<file path="src/rtl/writeback_pkg.sv">
// Shared widths and the queued-write entry type for the register writeback queue.
package writeback_pkg;
    localparam int DATA_W   = 16;
    localparam int ADDR_W   = 5;
    localparam int NUM_REGS = 32;

    typedef struct packed {
        logic [ADDR_W-1:0] address;
        logic [DATA_W-1:0] value;
    } wb_entry_t;
endpackage

</file>
<file path="src/rtl/writeback_match.sv">
// Youngest-match forwarding lookup over the pending queue, falling back to the
// register-file output register when no queued entry matches.
module writeback_match
    import writeback_pkg::*;
#(
    parameter int DEPTH = 4
) (
    input  wb_entry_t [DEPTH-1:0]      entries,
    input  logic [DEPTH-1:0]           entry_valid,
    input  logic [$clog2(DEPTH)-1:0]   head,
    input  logic [ADDR_W-1:0]          query,
    input  logic                       rf_mode,
    input  wb_entry_t                  rf_entry,
    output logic                       hit,
    output logic [DATA_W-1:0]          hit_value
);
    localparam int PTR_W = $clog2(DEPTH);

    always_comb begin
        logic [PTR_W-1:0] idx;
        hit       = 1'b0;
        hit_value = '0;
        idx       = '0;
        if (rf_mode && rf_entry.address == query) begin
            hit       = 1'b1;
            hit_value = rf_entry.value;
        end
        // Walk oldest to youngest so the last match (youngest) wins.
        for (int i = 0; i < DEPTH; i++) begin
            idx = head + PTR_W'(i);
            if (entry_valid[idx] && entries[idx].address == query) begin
                hit       = 1'b1;
                hit_value = entries[idx].value;
            end
        end
    end
endmodule

</file>
<file path="src/rtl/writeback_queue.sv">
// FIFO of pending register writes draining one per cycle into the register file,
// with two independent combinational forwarding ports.
module writeback_queue
    import writeback_pkg::*;
#(
    parameter int DEPTH = 4
) (
    input  logic                       Clock,
    input  logic                       Reset_n,
    input  logic                       InValid,
    output logic                       InReady,
    input  logic [ADDR_W-1:0]          InAddress,
    input  logic [DATA_W-1:0]          InValue,
    input  logic                       DrainEnable,
    output logic                       RfMode,
    output logic [ADDR_W-1:0]          RfWriteAddress,
    output logic [DATA_W-1:0]          RfWriteValue,
    input  logic [ADDR_W-1:0]          QueryAddress1,
    input  logic [ADDR_W-1:0]          QueryAddress2,
    output logic                       Hit1,
    output logic                       Hit2,
    output logic [DATA_W-1:0]          HitValue1,
    output logic [DATA_W-1:0]          HitValue2,
    output logic [$clog2(DEPTH+1)-1:0] Count,
    output logic                       Empty,
    output logic                       Full
);
    localparam int PTR_W     = $clog2(DEPTH);
    localparam int CNT_W     = $clog2(DEPTH + 1);
    localparam int NUM_PORTS = 2;

    wb_entry_t [DEPTH-1:0] entries;
    logic [DEPTH-1:0]      entry_valid;
    logic [PTR_W-1:0]      head;
    logic [PTR_W-1:0]      tail;
    logic                  push;
    logic                  pop;
    wb_entry_t             rf_entry;

    // Ready depends on occupancy only: a same-cycle pop never frees a full queue.
    assign Full    = (Count == CNT_W'(DEPTH));
    assign Empty   = (Count == '0);
    assign InReady = !Full;
    assign push    = InValid && InReady;
    assign pop     = DrainEnable && !Empty;

    always_ff @(posedge Clock or negedge Reset_n) begin
        if (!Reset_n) begin
            head        <= '0;
            tail        <= '0;
            Count       <= '0;
            entry_valid <= '0;
        end else begin
            if (push) begin
                tail              <= tail + PTR_W'(1);
                entry_valid[tail] <= 1'b1;
            end
            if (pop) begin
                head              <= head + PTR_W'(1);
                entry_valid[head] <= 1'b0;
            end
            case ({push, pop})
                2'b10:   Count <= Count + CNT_W'(1);
                2'b01:   Count <= Count - CNT_W'(1);
                default: ;
            endcase
        end
    end

    always_ff @(posedge Clock) begin
        if (push) begin
            entries[tail] <= '{address: InAddress, value: InValue};
        end
    end

    always_ff @(posedge Clock or negedge Reset_n) begin
        if (!Reset_n) begin
            RfMode         <= 1'b0;
            RfWriteAddress <= '0;
            RfWriteValue   <= '0;
        end else begin
            RfMode <= pop;
            if (pop) begin
                RfWriteAddress <= entries[head].address;
                RfWriteValue   <= entries[head].value;
            end
        end
    end

    assign rf_entry = '{address: RfWriteAddress, value: RfWriteValue};

    logic [NUM_PORTS-1:0][ADDR_W-1:0] query;
    logic [NUM_PORTS-1:0]             hit;
    logic [NUM_PORTS-1:0][DATA_W-1:0] hit_value;

    assign query = {QueryAddress2, QueryAddress1};

    for (genvar p = 0; p < NUM_PORTS; p++) begin : g_match
        writeback_match #(.DEPTH(DEPTH)) u_match (
            .entries     (entries),
            .entry_valid (entry_valid),
            .head        (head),
            .query       (query[p]),
            .rf_mode     (RfMode),
            .rf_entry    (rf_entry),
            .hit         (hit[p]),
            .hit_value   (hit_value[p])
        );
    end

    assign Hit1      = hit[0];
    assign Hit2      = hit[1];
    assign HitValue1 = hit_value[0];
    assign HitValue2 = hit_value[1];
endmodule

</file>
<file path="config.mk">
export PLATFORM = asap7
export DESIGN_NAME = writeback_queue
export DESIGN_NICKNAME = d
export VERILOG_FILES = /design/src/rtl/writeback_pkg.sv /design/src/rtl/writeback_match.sv /design/src/rtl/writeback_queue.sv
export SDC_FILE = /design/constraint.sdc
export NUM_CORES = 1
export LEC_CHECK = 0
export ABC_AREA = 1
export BUFFER_PORTS_ARGS = -buffer_cell BUFx3_ASAP7_75t_R
export CAP_MARGIN = 5
export CORE_ASPECT_RATIO = 1.4
export CORE_MARGIN = 2.5
export CORE_UTILIZATION = 40
export CORNER = WC
export DETAILED_ROUTE_END_ITERATION = 8
export HOLD_SLACK_MARGIN = 5.0
export PLACE_DENSITY_LB_ADDON = 0.12
export SETUP_SLACK_MARGIN = 15.0
export SYNTH_ARGS = -nofsm -noshare
export SYNTH_HDL_FRONTEND = slang
export SYNTH_SLANG_ARGS = --single-unit
</file>
<file path="constraint.sdc">
# times in ps, capacitances in fF
create_clock -name Clock -period 525 [get_ports Clock]
set_input_delay 26.25 -clock Clock [delete_from_list [all_inputs] [get_ports Clock]]
set_output_delay 26.25 -clock Clock [all_outputs]
set_load 0.5 [all_outputs]
</file>
### Word level (Yosys, flattened, before mapping)

Cells that the tools add are included.

* equality and inequality tests: 13
* bitwise gates (word level): 3
* reductions and logical operators: 18
* add/sub/neg operators: 6
* magnitude comparators: 7
* mux-type cells: 46

Operators by type and width (count)
* binary-select mux 21 bit (select 2 bit): 4
* two-way mux 16 bit: 10
* two-way mux 21 bit: 5
* bitwise mux 84 bit: 1
* == test 5 bit: 10
* demux 21 bit (select 2 bit): 1
* two-way mux 1 bit: 16
* < comparator 2 x 3 -> 1 bit (second input constant): 5
* logical AND 1 bit: 14
* binary-select mux 1 bit (select 2 bit): 4
* two-way mux 4 bit: 2
* one-hot mux 3 bit (2 select lines): 1
* adder 2 x 1 -> 2 bit (second input constant): 2
* adder 2 bit (second input constant): 2
* AND 4 bit: 1
* demux 1 bit (select 2 bit): 2
* >= comparator 2 x 1 -> 1 bit (second input constant): 2
* NOT 4 bit: 1
* bitwise OR 4 bit: 1
* adder 3 x 1 -> 3 bit (second input constant): 1
* == test 3 bit (second input constant): 1
* logical NOT 3 bit: 1
* subtractor 3 x 1 -> 3 bit (second input constant): 1
* == test 2 x 1 -> 1 bit (second input constant): 1
* 3 further kinds: 4

* bits in registers: 117
* input bits: 35
* output and inout bits: 62

### Logic depth before layout (Yosys ltp)

Gate-level depths: netlist of the first run.

* depth after elaboration: 8
* depth in mapped cells: 16
* depth with buffers taken out: 13

### By module

A second synthesis of the first run with hierarchy kept.

* cells, all modules: 2054
* area, all modules: 223.920 µm²

Modules (own cells, without submodules)
* writeback_match: instances 2, area an instance 71.821 µm², cells each 725
* writeback_queue: instances 1, area an instance 80.277 µm², cells each 604

### Least setup slack after synthesis of the first run

No wires, ideal clock.

* path kind: register to output
* from: register head[0]
* to: output port Hit1
* data arrival time: 559.1 ps
* cell stages (with the launch flop): 12
* buffers on the path: 2
* path slack: -60.4 ps
* cell sequence: DFFASRHQNx1 > BUFx12f > XOR2x2 > INVx5 > NAND2x1 > NAND2x1 > XOR2x2 > NOR2x2 > NAND2x2 > NOR2x2 > BUFx6f > OR4x1

* longest elaborated chain between the ends: 8
* elaborated cells between the ends (all ways): 31
* those cells by class: add/sub (3); eq/ne (4); mux (20); reduce/logical (4)

Ends and longest elaborated chain
* from (decl): RTL line writeback_queue.sv:34 `logic [PTR_W-1:0] head;`
* from (signal assigned): RTL line writeback_queue.sv:59 `head <= head + PTR_W'(1);`
* adder 2 x 1 -> 2 bit / binary-select mux 21 bit (select 2 bit) (equally long branches): RTL line writeback_match.sv:30, writeback_match.sv:31
* binary-select mux 21 bit (select 2 bit) / two-way mux 21 bit (equally long branches)
* two-way mux 21 bit (implied by the code) / == test 5 bit (equally long branches): RTL line writeback_match.sv:31 `if (entry_valid[idx] && entries[idx].address == query) begin`
* == test 5 bit / logical AND 1 bit (equally long branches): RTL line writeback_match.sv:31
* logical AND 1 bit / two-way mux 1 bit (equally long branches): RTL line writeback_match.sv:31
* two-way mux 1 bit (2 in series): RTL line writeback_match.sv:31
* two-way mux 1 bit *: RTL line writeback_match.sv:31
* to (decl): RTL line writeback_queue.sv:20 `output logic Hit1,`

Every way passes the cells marked *; elsewhere a longest branch is shown, timed or not. The select of a mux whose other input is x is not followed.

### Final worst setup path of the first run

* from: register head[0]
* to: output port HitValue2[7]

* longest elaborated chain between the ends: 8
* elaborated cells between the ends (all ways): 31
* those cells by class: add/sub (3); eq/ne (4); mux (20); reduce/logical (4)

Ends and longest elaborated chain
* adder 2 x 1 -> 2 bit / binary-select mux 21 bit (select 2 bit) (equally long branches): RTL line writeback_match.sv:30, writeback_match.sv:31, writeback_match.sv:33
* binary-select mux 21 bit (select 2 bit) / two-way mux 21 bit (equally long branches): RTL line writeback_match.sv:31, writeback_match.sv:33
* two-way mux 21 bit (implied by the code) / == test 5 bit (equally long branches): RTL line writeback_match.sv:31
* == test 5 bit / logical AND 1 bit (equally long branches): RTL line writeback_match.sv:31
* logical AND 1 bit / two-way mux 16 bit (equally long branches): RTL line writeback_match.sv:31
* two-way mux 16 bit (2 in series): RTL line writeback_match.sv:31
* two-way mux 16 bit *: RTL line writeback_match.sv:31
* to (decl): RTL line writeback_queue.sv:23 `output logic [DATA_W-1:0] HitValue2,`

Marks and branches as above.

==> summary by stage, run 1 <==
Layout
The fraction of layout cells with a size suffix above 1 is between 30% and 40%. From synthesis to final layout, the design area changed by 27.8%. The repair_antennas step left the layout with diodes totalling 0. The commonest non-fill, non-tap cell in the layout is NOR2x1. The library cells used most frequently in the layout, excluding fill and tap cells, are NOR2x1 (216), AO21x1 (198), NAND2x1 (197). For this run, the post-layout net count is around 1800. The final design area excluding fillers is approximately 210 µm².

GRT
The number of global-route vias before repair is 11400. Entering global routing, the biggest net connects 44 pins. For this run the aggregate overflow at the end of global routing stands at 0. The first global-routing pass estimated between 6 and 7 mm of wire. The routing usage on M3 is between 10 and 15%.

The M4 demand-to-capacity share in global routing is 2.18%. The most utilized layer in the global route result is M2. Global routing consumed, on the M2 layer, roughly a fifth of the routing resources. The total track usage is under 10%.

Die
The total core area is between 300 and 400 µm². During I/O placement, the number of pins put on the boundary was a little under 100. Row generation in the floorplan step produced between 80 and 90 rows. In this run the vertical extent of the chip is ~29 µm.

For this configuration, the core starts out at a cell density of between 40% and 50%. In this run the horizontal extent of the chip is 22.1 µm. The die covers ~640 µm².

Setup path
The largest individual stage delay along the critical path comes from the cell DFFASRHQNx1. For this run, the slowest stage of the critical path takes about 110 ps. The worst setup path is captured at an output pin. Walking the worst path, the cells encountered are BUFx3, BUFx12f, NOR2x2, INVx2, AO21x1, NAND2x1, XOR2x2, NAND3x2, INVx3, NAND2x2, BUFx6f, OAI21x1, OAI21x1, NAND2x1, BUFx3. The top fanout value on the critical path is 14. The data arrival time of the critical path is 687 ps. The most critical setup path has its startpoint at head[0].

On the critical path the largest part of the delay comes from buffers and inverters. The required arrival time at the worst endpoint is about 500 ps. The startpoint kind of the worst setup timing path is a flop. The worst register-to-register path begins at head[0]. The critical path class is flop to output pin. The critical path contains buffers and inverters numbering 6 combined.

Drt
The routed wire length on M4 is 275 µm. The iteration count of the initial detailed-routing pass is 3. The first-iteration detailed-routing DRC count is 158. Dividing the detail-routed wire length by the instance count gives approximately 2.1 µm. The vias per cell is about 6.4.

The final layout contains routed wiring with a total length of about 4.1 mm. Once detail routing completed, the nets flagged for antenna violations numbered 0. In the final routing, the length of wire on M2 measures roughly 1.8 mm.

The total DRC errors in the routed layout is 0. In the detailed route, the total length drawn on M3 is between 1.5 and 2 mm. The final route contains roughly 13000 vias.

STA
The final critical path takes up 136% of the cycle. The final-report max-slew violation count was 0. The smallest hold slack is 11.2 ps. The number of endpoints with negative hold slack in the final report is 0. Setup repair after global routing could not meet its margin everywhere. The maximum clock frequency is about 1.4 GHz. The final setup violation count is 34. After layout, the worst setup slack is -188 ps. The worst-margin pin slew is around 140 ps. For the finished layout, the period the worst path requires is roughly 710 ps. For the final database, setup skew stands at ~9.4 ps. The relative slew slack is between 50% and 60%.

Placement
The post-detailed-placement half-perimeter wirelength is approximately 3.2 mm. During placement, the flow inserted port buffers numbering 96. Routability-driven placement finished with a final weighted congestion of around 0.56. Once placement finished, the instance area stood at roughly 180 µm².

Run status
The final reports fail on negative setup slack. The flow ran to the end, but the final reports show violations.

Yosys
The mean instance size in the synthesized netlist is approximately 0.11 µm². The sequential area share after synthesis is 22.7%. The post-synthesis register bit count is between 100 and 150. The fraction of registers with async set/reset is ~28%. The most used flip-flop cell after synthesis is DFFHQNx1.

The number of library cell types mapped by synthesis is 34. The total number of yosys warnings is 1. The mapped netlist covers between 150 and 200 µm².

Synthesis produced a netlist whose cell count is between 1000 and 1500.

Clock tree
In this run the number of H-tree levels came out at 4. The number of clock buffers inserted by TritonCTS is 17. Counting along the longest clock path gives a buffer depth of 2. The cell sitting at the root of the clock tree is a BUFx8. TritonCTS built the clock tree. The clock drives roughly 120 sinks. Clock latency on the worst-skew pair, taken at its later pin, is between 100 and 150 ps.

Clock-pin slew was measured on the worst setup and hold paths at around 19 ps.

Hold path
The classification of the worst-slack hold path is input pin to flop. The startpoint of the tightest hold check path is InValid.

Run
Across the run, the number of max-cap violations was 0.
==> layout make-up <==
| cell class | instances | area [µm²] |
|---|---|---|
| multi-input cells | 1112 | 114 |
| flip-flops and latches | 117 | 37.0 |
| tie cells | 33 | 1.44 |
| clock inverters | 14 | 2.96 |
| well taps | 174 | 5.07 |
| inverters | 117 | 5.74 |
| fillers | 2229 | 191 |
| clock buffers | 18 | 5.74 |
| repair buffers | 383 | 36.5 |
==> Yosys cell counts, types with 19 or more instances <==
master,count,area share (%)
INVx1,109,2.9
NOR2x1,222,12
OAI21x1,119,8.5
DFFHQNx1,84,15
BUFx2,65,2.9
NOR3x1,34,3.3
AO21x1,214,11
XOR2x2,26,2.6
DFFASRHQNx1,33,7.7
NAND2x1,210,11
NAND3x1,19,1.9
AOI21x1,60,4.3
OA21x2,41,2.6
AND2x2,105,5.6
==> registers in the layout (all words and copies together) (netlist names) <==
| register | flops |
|---|---|
| RfWriteValue | 16 |
| entry_valid | 4 |
| RfWriteAddress | 5 |
| tail | 2 |
| Count | 3 |
| RfMode | 1 |
| head | 2 |
| entries | 84 |
==> tightest hold or removal path, stage by stage <==
cell and delay, ps:
BUFx2 19, BUFx3 21, AND2x2 37, XOR2x2 44
==> repair_timing <==
action / in CTS / in global routing
hold buffers: 92 / 0
pin swaps: 12 / 18
setup buffers: 3 / 22
hold endpoints to repair: 122 / 0
endpoints found under the setup margin: 44 / 47
gates cloned: 4 / 10
==> cells by family after synthesis <==
kind of cell | Yosys count | share of synthesized area (%)
compound gates | 435 | 27.0
simple gates | 640 | 38.0
flops | 117 | 22.7
buf+inv | 215 | 8.72
other cells | 1 | 0.0269
xor+xnor | 36 | 3.55
==> through the flow <==
step                setup WS (ps)  instances  utilization [%]  TNS [ps]
floorplan                   -53.3       1476                -     -1463
global placement            -71.3       1808             46.1     -2233
detailed placement          -74.5       1808             46.1     -2326
global route                 -213       1968             52.1     -7072
CTS                          -194       1939             50.6     -6426
finish                       -188       1968             52.1     -6143
==> final timing paths <==
check                                   end  slack, ps  cells past startpoint
setup / recovery               HitValue2[7]       -188                     15
hold / removal                      tail[0]         11                      4
setup reg to reg           RfWriteValue[12]          8                     12
hold reg to reg              entry_valid[0]         97                      1
max in group asynchronous           tail[0]        446                      6
min in group asynchronous   RfWriteValue[9]         17                      6
==> metal layers <==
layer  share of wire, %  vias to the layer above
M7                    0                        -
M6                    0                        0
M5                  1.7                        0
M4                  6.6                       47
M3                   47                      436
M2                   44                     6890
M1                    -                     5291
Power of run 1 is not shown: default switching activity piles up to over one toggle a cycle in this logic, so the estimate is an artifact.
==> inputs of run 2 (changes only) <==
--- a/config.mk
+++ b/config.mk
@@ -10,7 +10,7 @@
 export CAP_MARGIN = 5
 export CORE_ASPECT_RATIO = 1.4
 export CORE_MARGIN = 2.5
-export CORE_UTILIZATION = 40
+export CORE_UTILIZATION = 55
 export CORNER = WC
 export DETAILED_ROUTE_END_ITERATION = 8
 export HOLD_SLACK_MARGIN = 5.0
@@ -19,3 +19,4 @@
 export SYNTH_ARGS = -nofsm -noshare
 export SYNTH_HDL_FRONTEND = slang
 export SYNTH_SLANG_ARGS = --single-unit
+export TNS_END_PERCENT = 50
==> run 2 against run 1 <==
Against the previous run: the flow still finishes with violations (negative setup slack); critical path depth shrank 2; highest routed layer unchanged; routed wire length is 9.8% lower; die area down 22%; register-to-register slack better by 14 ps.
==> summary by stage, run 2 (same netlist as run 1, synthesis figures left out) <==
Run status
The run finished, with violations left. The final reports fail on negative setup slack.

GRT
Entering global routing, the biggest net connects between 80 and 90 pins. Global routing used 9.05% of the available tracks. The number of global-route vias before repair was 11300. The first global-routing pass estimated approximately 5.9 mm of wire. The global route total overflow is 0.

Setup path
Tracing the worst setup path back leads to its startpoint at head[0]. The launching point of the worst reg2reg path is head[0]. STA classifies the critical path startpoint as a flop. The required arrival time at the worst endpoint is 499 ps. The capturing element type of the critical path is an output pin. In this run the worst path has a maximum fanout of 17. The worst setup path is of the flop to output pin kind. The data arrival time of the critical path is 707 ps.

Drt
For this block, the routed nets add up to between 3 and 4 mm of wire. The count of vias placed by the detailed router is about 13000. The first-iteration detailed-routing DRC count is 179. The total DRC errors in the routed layout is 0. The number of nets still failing antenna checks after routing is 0. After detailed routing, the average wire length per cell comes to slightly below 2 µm. For this run, the detailed router's first-pass iteration total came to 3. Using the TritonRoute via totals, the vias-per-cell ratio works out to around 6.7.

Placement
The placed instances occupy a cell area of around 180 µm². The placer's final routability congestion estimate is between 0.5 and 0.6. The count of buffers from port buffering is 96. The post-detailed-placement half-perimeter wirelength is 2.95 mm.

STA
The smallest hold slack is between 8 and 9 ps. The number of endpoints with negative hold slack in the final report is 0. The time the worst path needs with I/O delays and setup is roughly 730 ps.

The final-report max-slew violation count is 0. The worst-margin pin slew is between 200 and 250 ps. On the final layout, the worst clock skew is 10.8 ps. Setup slack on the critical path of the routed design comes to -208 ps. The final setup violation count is 34. For this run, the top clock speed supported by timing is around 1.4 GHz. Of the available clock period, the critical path in the final layout requires 140%. The relative slew slack is between 20% and 30%. Setup repair after global routing could not meet its margin everywhere.

Clock tree
CTS built an H-tree with a depth of 4. The CTS tree is built. The clock latency at the later pin of the worst-skew pair is between 100 and 150 ps. The maximum buffer depth of the clock tree is 2.

The number of clock buffers inserted by TritonCTS is 17. Clock-pin slew was measured on the worst setup and hold paths at around 23 ps. The clock net in this run drives a total of 117 sinks. The tree is rooted in a BUFx4.

Layout
The final-stage net count is between 1500 and 2000. The multi-input combinational cells in the finished layout cover a total of 113 µm². In the final layout, the registers with the most flip-flops are entries (84), RfWriteValue (16), RfWriteAddress (5). The register with the most flip-flops in the layout has 84 of them.

After routing the design area is between 150 and 200 µm². The post-route netlist has about a third of its cells at a drive strength greater than 1. The top cell types in the final layout, fill and taps aside, are NOR2x1 (221), AO21x1 (211), NAND2x1 (201). The number of diodes added for antenna fixing is 0. The library cell used most frequently in the layout, excluding fill and tap cells, is NOR2x1. Counting the fill cells in the layout gives roughly 1700. The top register by number of flip-flops is entries. The area used by sequential logic in the layout is around 37 µm².

Compared with the post-synthesis result, the final layout area differs by 20.3%.

Hold path
The worst hold path belongs to the class input pin to asynchronous set/reset pin.

Run
Max-cap violations in this run came to 0.

Die
The total core area is about 290 µm². The count of standard-cell rows is 74. The floorplan step defined a die boundary enclosing 496 µm². The die boundary height is 25.4 µm. The width of the chip is between 15 and 20 µm. For this design the top-level I/O count stands at 97. The initial utilization of the core area, before any placement, comes to 56.3%.
[run 2: changes by cell type in the layout (fill, tap and decap cells not counted), sizes merged]
cell     delta
INV         +1
BUF        -49
CKINVDC     -8
[run 2: layout make-up]
class / count / share of cell area (%)
timing repair buffer: 328 / 14.8
tie: 33 / 0.737
multi-input combinational: 1112 / 57.6
inverter: 117 / 2.76
clock buffer: 24 / 2.63
sequential: 117 / 18.9
clock inverter: 7 / 0.320
tap: 148 / 2.20
[run 2: per-stage QoR]
step / TNS (ps) / setup slack [ps] / util (%) / std cells
finish: -6830 / -208 / 67.7 / 1886
detailed placement: -2352 / -76.8 / 62.7 / 1754
global route: -7844 / -238 / 67.7 / 1886
global placement: -2244 / -75.0 / 62.7 / 1754
floorplan: -1545 / -53.3 / - / 1476
CTS: -6769 / -205 / 67.4 / 1884
[run 2: worst paths after layout]
check / slack [ps] / end / cells after the start
worst max-delay path: -208 / HitValue2[7] / 13
worst min-delay path: 8 / RfWriteAddress[0] / 4
worst max register to register: 22 / RfWriteValue[14] / 8
worst min register to register: 96 / entry_valid[0] / 1
max in group asynchronous: 451 / RfWriteValue[5] / 4
min in group Clock: 12 / entries[61] / 5
[run 2: routing by layer]
layer / wire length, µm / track usage [%]
M2: 1610 / 22.5
M3: 1710 / 17.1
M4: 342 / 2.48
M7: 0 / 0
M6: 0 / 0
M5: 75 / 1.88
[run 2: timing repair]
action,CTS,global route
cloned,4,0
setup buffers,3,1
pin swaps,3,1
hold endpoints to repair,124,1
hold buffers,92,1
gates resized for setup,17,17
setup endpoints to repair,34,42
[run 2: critical path: stages (launching register included)]
cell,delay (ps)
DFFASRHQNx1,99
BUFx6f,47
XOR2x2,72
BUFx3,47
NAND2x1,18
NAND2x1,29
XOR2x2,51
NOR2x2,18
AND3x1,40
BUFx6f,45
AOI21x1,26
OAI21x1,23
NAND2x1,23
BUFx3,31
Power of run 2 is left out for the same reason.
==> inputs of run 3 (changes only) <==
--- a/config.mk
+++ b/config.mk
@@ -15,7 +15,7 @@
 export DETAILED_ROUTE_END_ITERATION = 8
 export HOLD_SLACK_MARGIN = 5.0
 export PLACE_DENSITY_LB_ADDON = 0.12
-export SETUP_SLACK_MARGIN = 15.0
+export SETUP_SLACK_MARGIN = 20.0
 export SYNTH_ARGS = -nofsm -noshare
 export SYNTH_HDL_FRONTEND = slang
 export SYNTH_SLANG_ARGS = --single-unit
==> run 3 against run 2 <==
Against the previous run: the run still ends with negative setup slack unresolved; setup slack worse by 0.19 ps; via count grew 0.25%; clock skew is essentially flat; non-clock buffer count stayed put; cell area barely moved; first-iteration DRC count is 15% higher; die area unchanged; sequential share of layout area hardly changed; largest cell class unchanged.
==> summary by stage, run 3 (same netlist as run 1, synthesis figures left out) <==
Die
The overall die area is between 400 and 500 µm². Measured along the x axis, the die boundary spans 19.5 µm. The total core area is around 290 µm².

The count of standard-cell rows is 74. The I/O pin count is 97. The die boundary height is 25.4 µm. The initial utilization of the core area, before any placement, comes to 56.3%.

Clock tree
The number of clock buffers inserted by TritonCTS is 17. The cell chosen for the clock root is BUFx4. The clock slew seen by the registers of the worst setup and hold paths is 23 ps. The clock reaches the later pin of the worst-skew pair after about 130 ps. The number of sinks on the clock net is 117.

CTS built an H-tree with a depth of 4. The clock passes through at most 2 buffers. TritonCTS built the clock tree.

GRT
Entering global routing, the biggest net connects just over 80 pins. The global-route wire length before repair is 5.86 mm. The number of global-route vias before repair is around 11000.

Global routing used a little under a tenth of the available tracks. Global routing finished with a remaining overflow of 0.

Setup path
Across all register-to-register paths, the minimum setup slack is 20 ps. The top fanout value on the critical path is 11. The capturing element type of the critical path is an output pin. The required arrival time at the worst endpoint is around 500 ps.

The worst setup path is launched from a flop. The largest single stage delay on the critical path is about 98 ps. Traced cell by cell, the critical path runs through BUFx6f, XOR2x2, BUFx3, OAI21x1, OAI21x1, XOR2x2, NOR2x2, NAND2x2, NOR2x2, BUFx6f, AOI21x1, OAI21x1, NAND2x1, BUFx3. The setup path with the least slack is of type flop to output pin. By instance count, the cell type seen most on the critical path is OAI21x1.

The data arrival time of the critical path is just over 700 ps. The slowest stage of the critical path is the DFFASRHQNx1 cell.

STA
The final worst slack is -209 ps. Setup repair after global routing could not meet its margin everywhere. The final-report max-slew violation count is 0. The relative slew slack is 25.7%.

The number of endpoints with negative hold slack in the final report came to 0. The worst path uses 140% of the clock period. For the pin with the worst max-slew slack, the measured transition is between 200 and 250 ps. The maximum clock frequency is roughly 1.4 GHz. The final setup violation count is 34. The worst path in the final design needs a cycle of between 700 and 800 ps, including I/O delays and setup. The largest clock skew in the final design is 10.7 ps.

Layout
The flip-flop count of the largest register, all copies and words added is 84. The commonest non-fill, non-tap cell in the layout is NOR2x1. The number of diodes added for antenna fixing is 0. Counting the fill cells in the layout gives between 1500 and 2000. The top register by number of flip-flops is entries. The final non-filler cell total is between 1500 and 2000.

The library cells used most frequently in the layout, excluding fill and tap cells, are NOR2x1 (221), AO21x1 (209), NAND2x1 (201). The largest registers in the layout are entries (84), RfWriteValue (16), RfWriteAddress (5). In the final design database the tool counted roughly 1800 nets. The fraction of layout cells with a size suffix above 1 is 33.8%. The area growth from synthesis to layout is 20.3%.

Drt
Dividing the detail-routed wire length by the instance count gives between 1.5 and 2 µm. The number of nets still failing antenna checks after routing is 0. Summed over all nets, wire length on M4 after detailed routing comes to around 340 µm. For this block, wires on M2 add up to 1.61 mm. The total length of routed M3 wires is about 1.7 mm.

The first-iteration detailed-routing DRC count is approximately 210. The final route contains around 13000 vias. The iteration count of the initial detailed-routing pass is 3. For this run, design rule violations remaining after detail routing come to 0. The total length of routed wires is ~3.7 mm.

After detailed routing, the number of vias per cell comes to around 6.7.

Run status
The checks that failed: negative setup slack. The run finished, with violations left.

Placement
The number of instances in the placed design is between 1500 and 2000. The pre-CTS setup slack is -76.8 ps. Once detailed placement completed, the half-perimeter wirelength came to a little under 3 mm. Routability-driven placement finished with a final weighted congestion of 0.587. The count of buffers from port buffering is 96.

Hold path
The classification of the worst-slack hold path is input pin to asynchronous set/reset pin.

Run
The tool flagged a number of max-cap violations equal to 0.
run 3: changes by cell type in the layout (fill, tap and decap cells not counted):
cell,before,now
AO21x1,211,209
AND2x4,6,7
AND2x2,99,98
AO21x2,3,5
run 3: stage by stage:
| step | TNS (ps) | area [µm²] | util (%) | hold WS, ps |
|---|---|---|---|---|
| 6_report | -6833 | 196 | 67.8 | 8.71 |
| 5_1_grt | -7844 | 196 | 67.8 | 5.53 |
| 4_1_cts | -6769 | 195 | 67.4 | 6.98 |
| 3_5_place_dp | -2352 | 181 | 62.7 | 59.8 |
| 3_3_place_gp | -2244 | 181 | 62.7 | 59.1 |
| 2_1_floorplan | -1545 | 164 | - | -2.00 |
run 3: timing repair:
action,in CTS,in global routing
setup buffers,3,1
hold buffers,92,1
resized for setup,18,19
cloned,4,0
setup endpoints to repair,37,41
pin swaps,3,3
hold endpoints to repair,124,1
run 3: path summary, 6_finish.rpt:
kind	endpoint	cells after the start	from
worst max-delay path	HitValue1[9]	14	head[0]
worst min-delay path	RfWriteAddress[0]	4	Reset_n
worst max register to register	RfWriteValue[9]	8	head[0]
worst min register to register	entry_valid[0]	1	entry_valid[0]
max in group asynchronous	RfWriteValue[10]	4	Reset_n
min in group Clock	entries[61]	5	InAddress[3]
run 3: layout make-up:
cell class / instances / area (µm²) / share of cell area, %
Clock buffer: 24 / 5.15 / 2.63
Clock inverter: 7 / 0.627 / 0.320
Inverter: 117 / 5.41 / 2.76
Multi-Input combinational cell: 1112 / 113 / 57.6
Sequential cell: 117 / 37.0 / 18.9
Tap cell: 148 / 4.32 / 2.20
Tie cell: 33 / 1.44 / 0.737
Timing Repair Buffer: 328 / 29.1 / 14.8
run 3: worst max-delay path: cells and delay by family (launching register included):
kind	cells	cell delay, ps
buffers and inverters	4	158
XOR/XNOR	2	122
flip-flops	1	98
AO/OA/AOI/OAI	4	98
AND/OR/NAND/NOR	4	92
run 3: routing by layer:
metal	share of wire (%)	track usage, %
M2	43	22.5
M4	9.1	2.48
M6	0	0
M7	0	0
M5	2.0	1.88
M3	46	17.1
Power of run 3 is left out for the same reason.
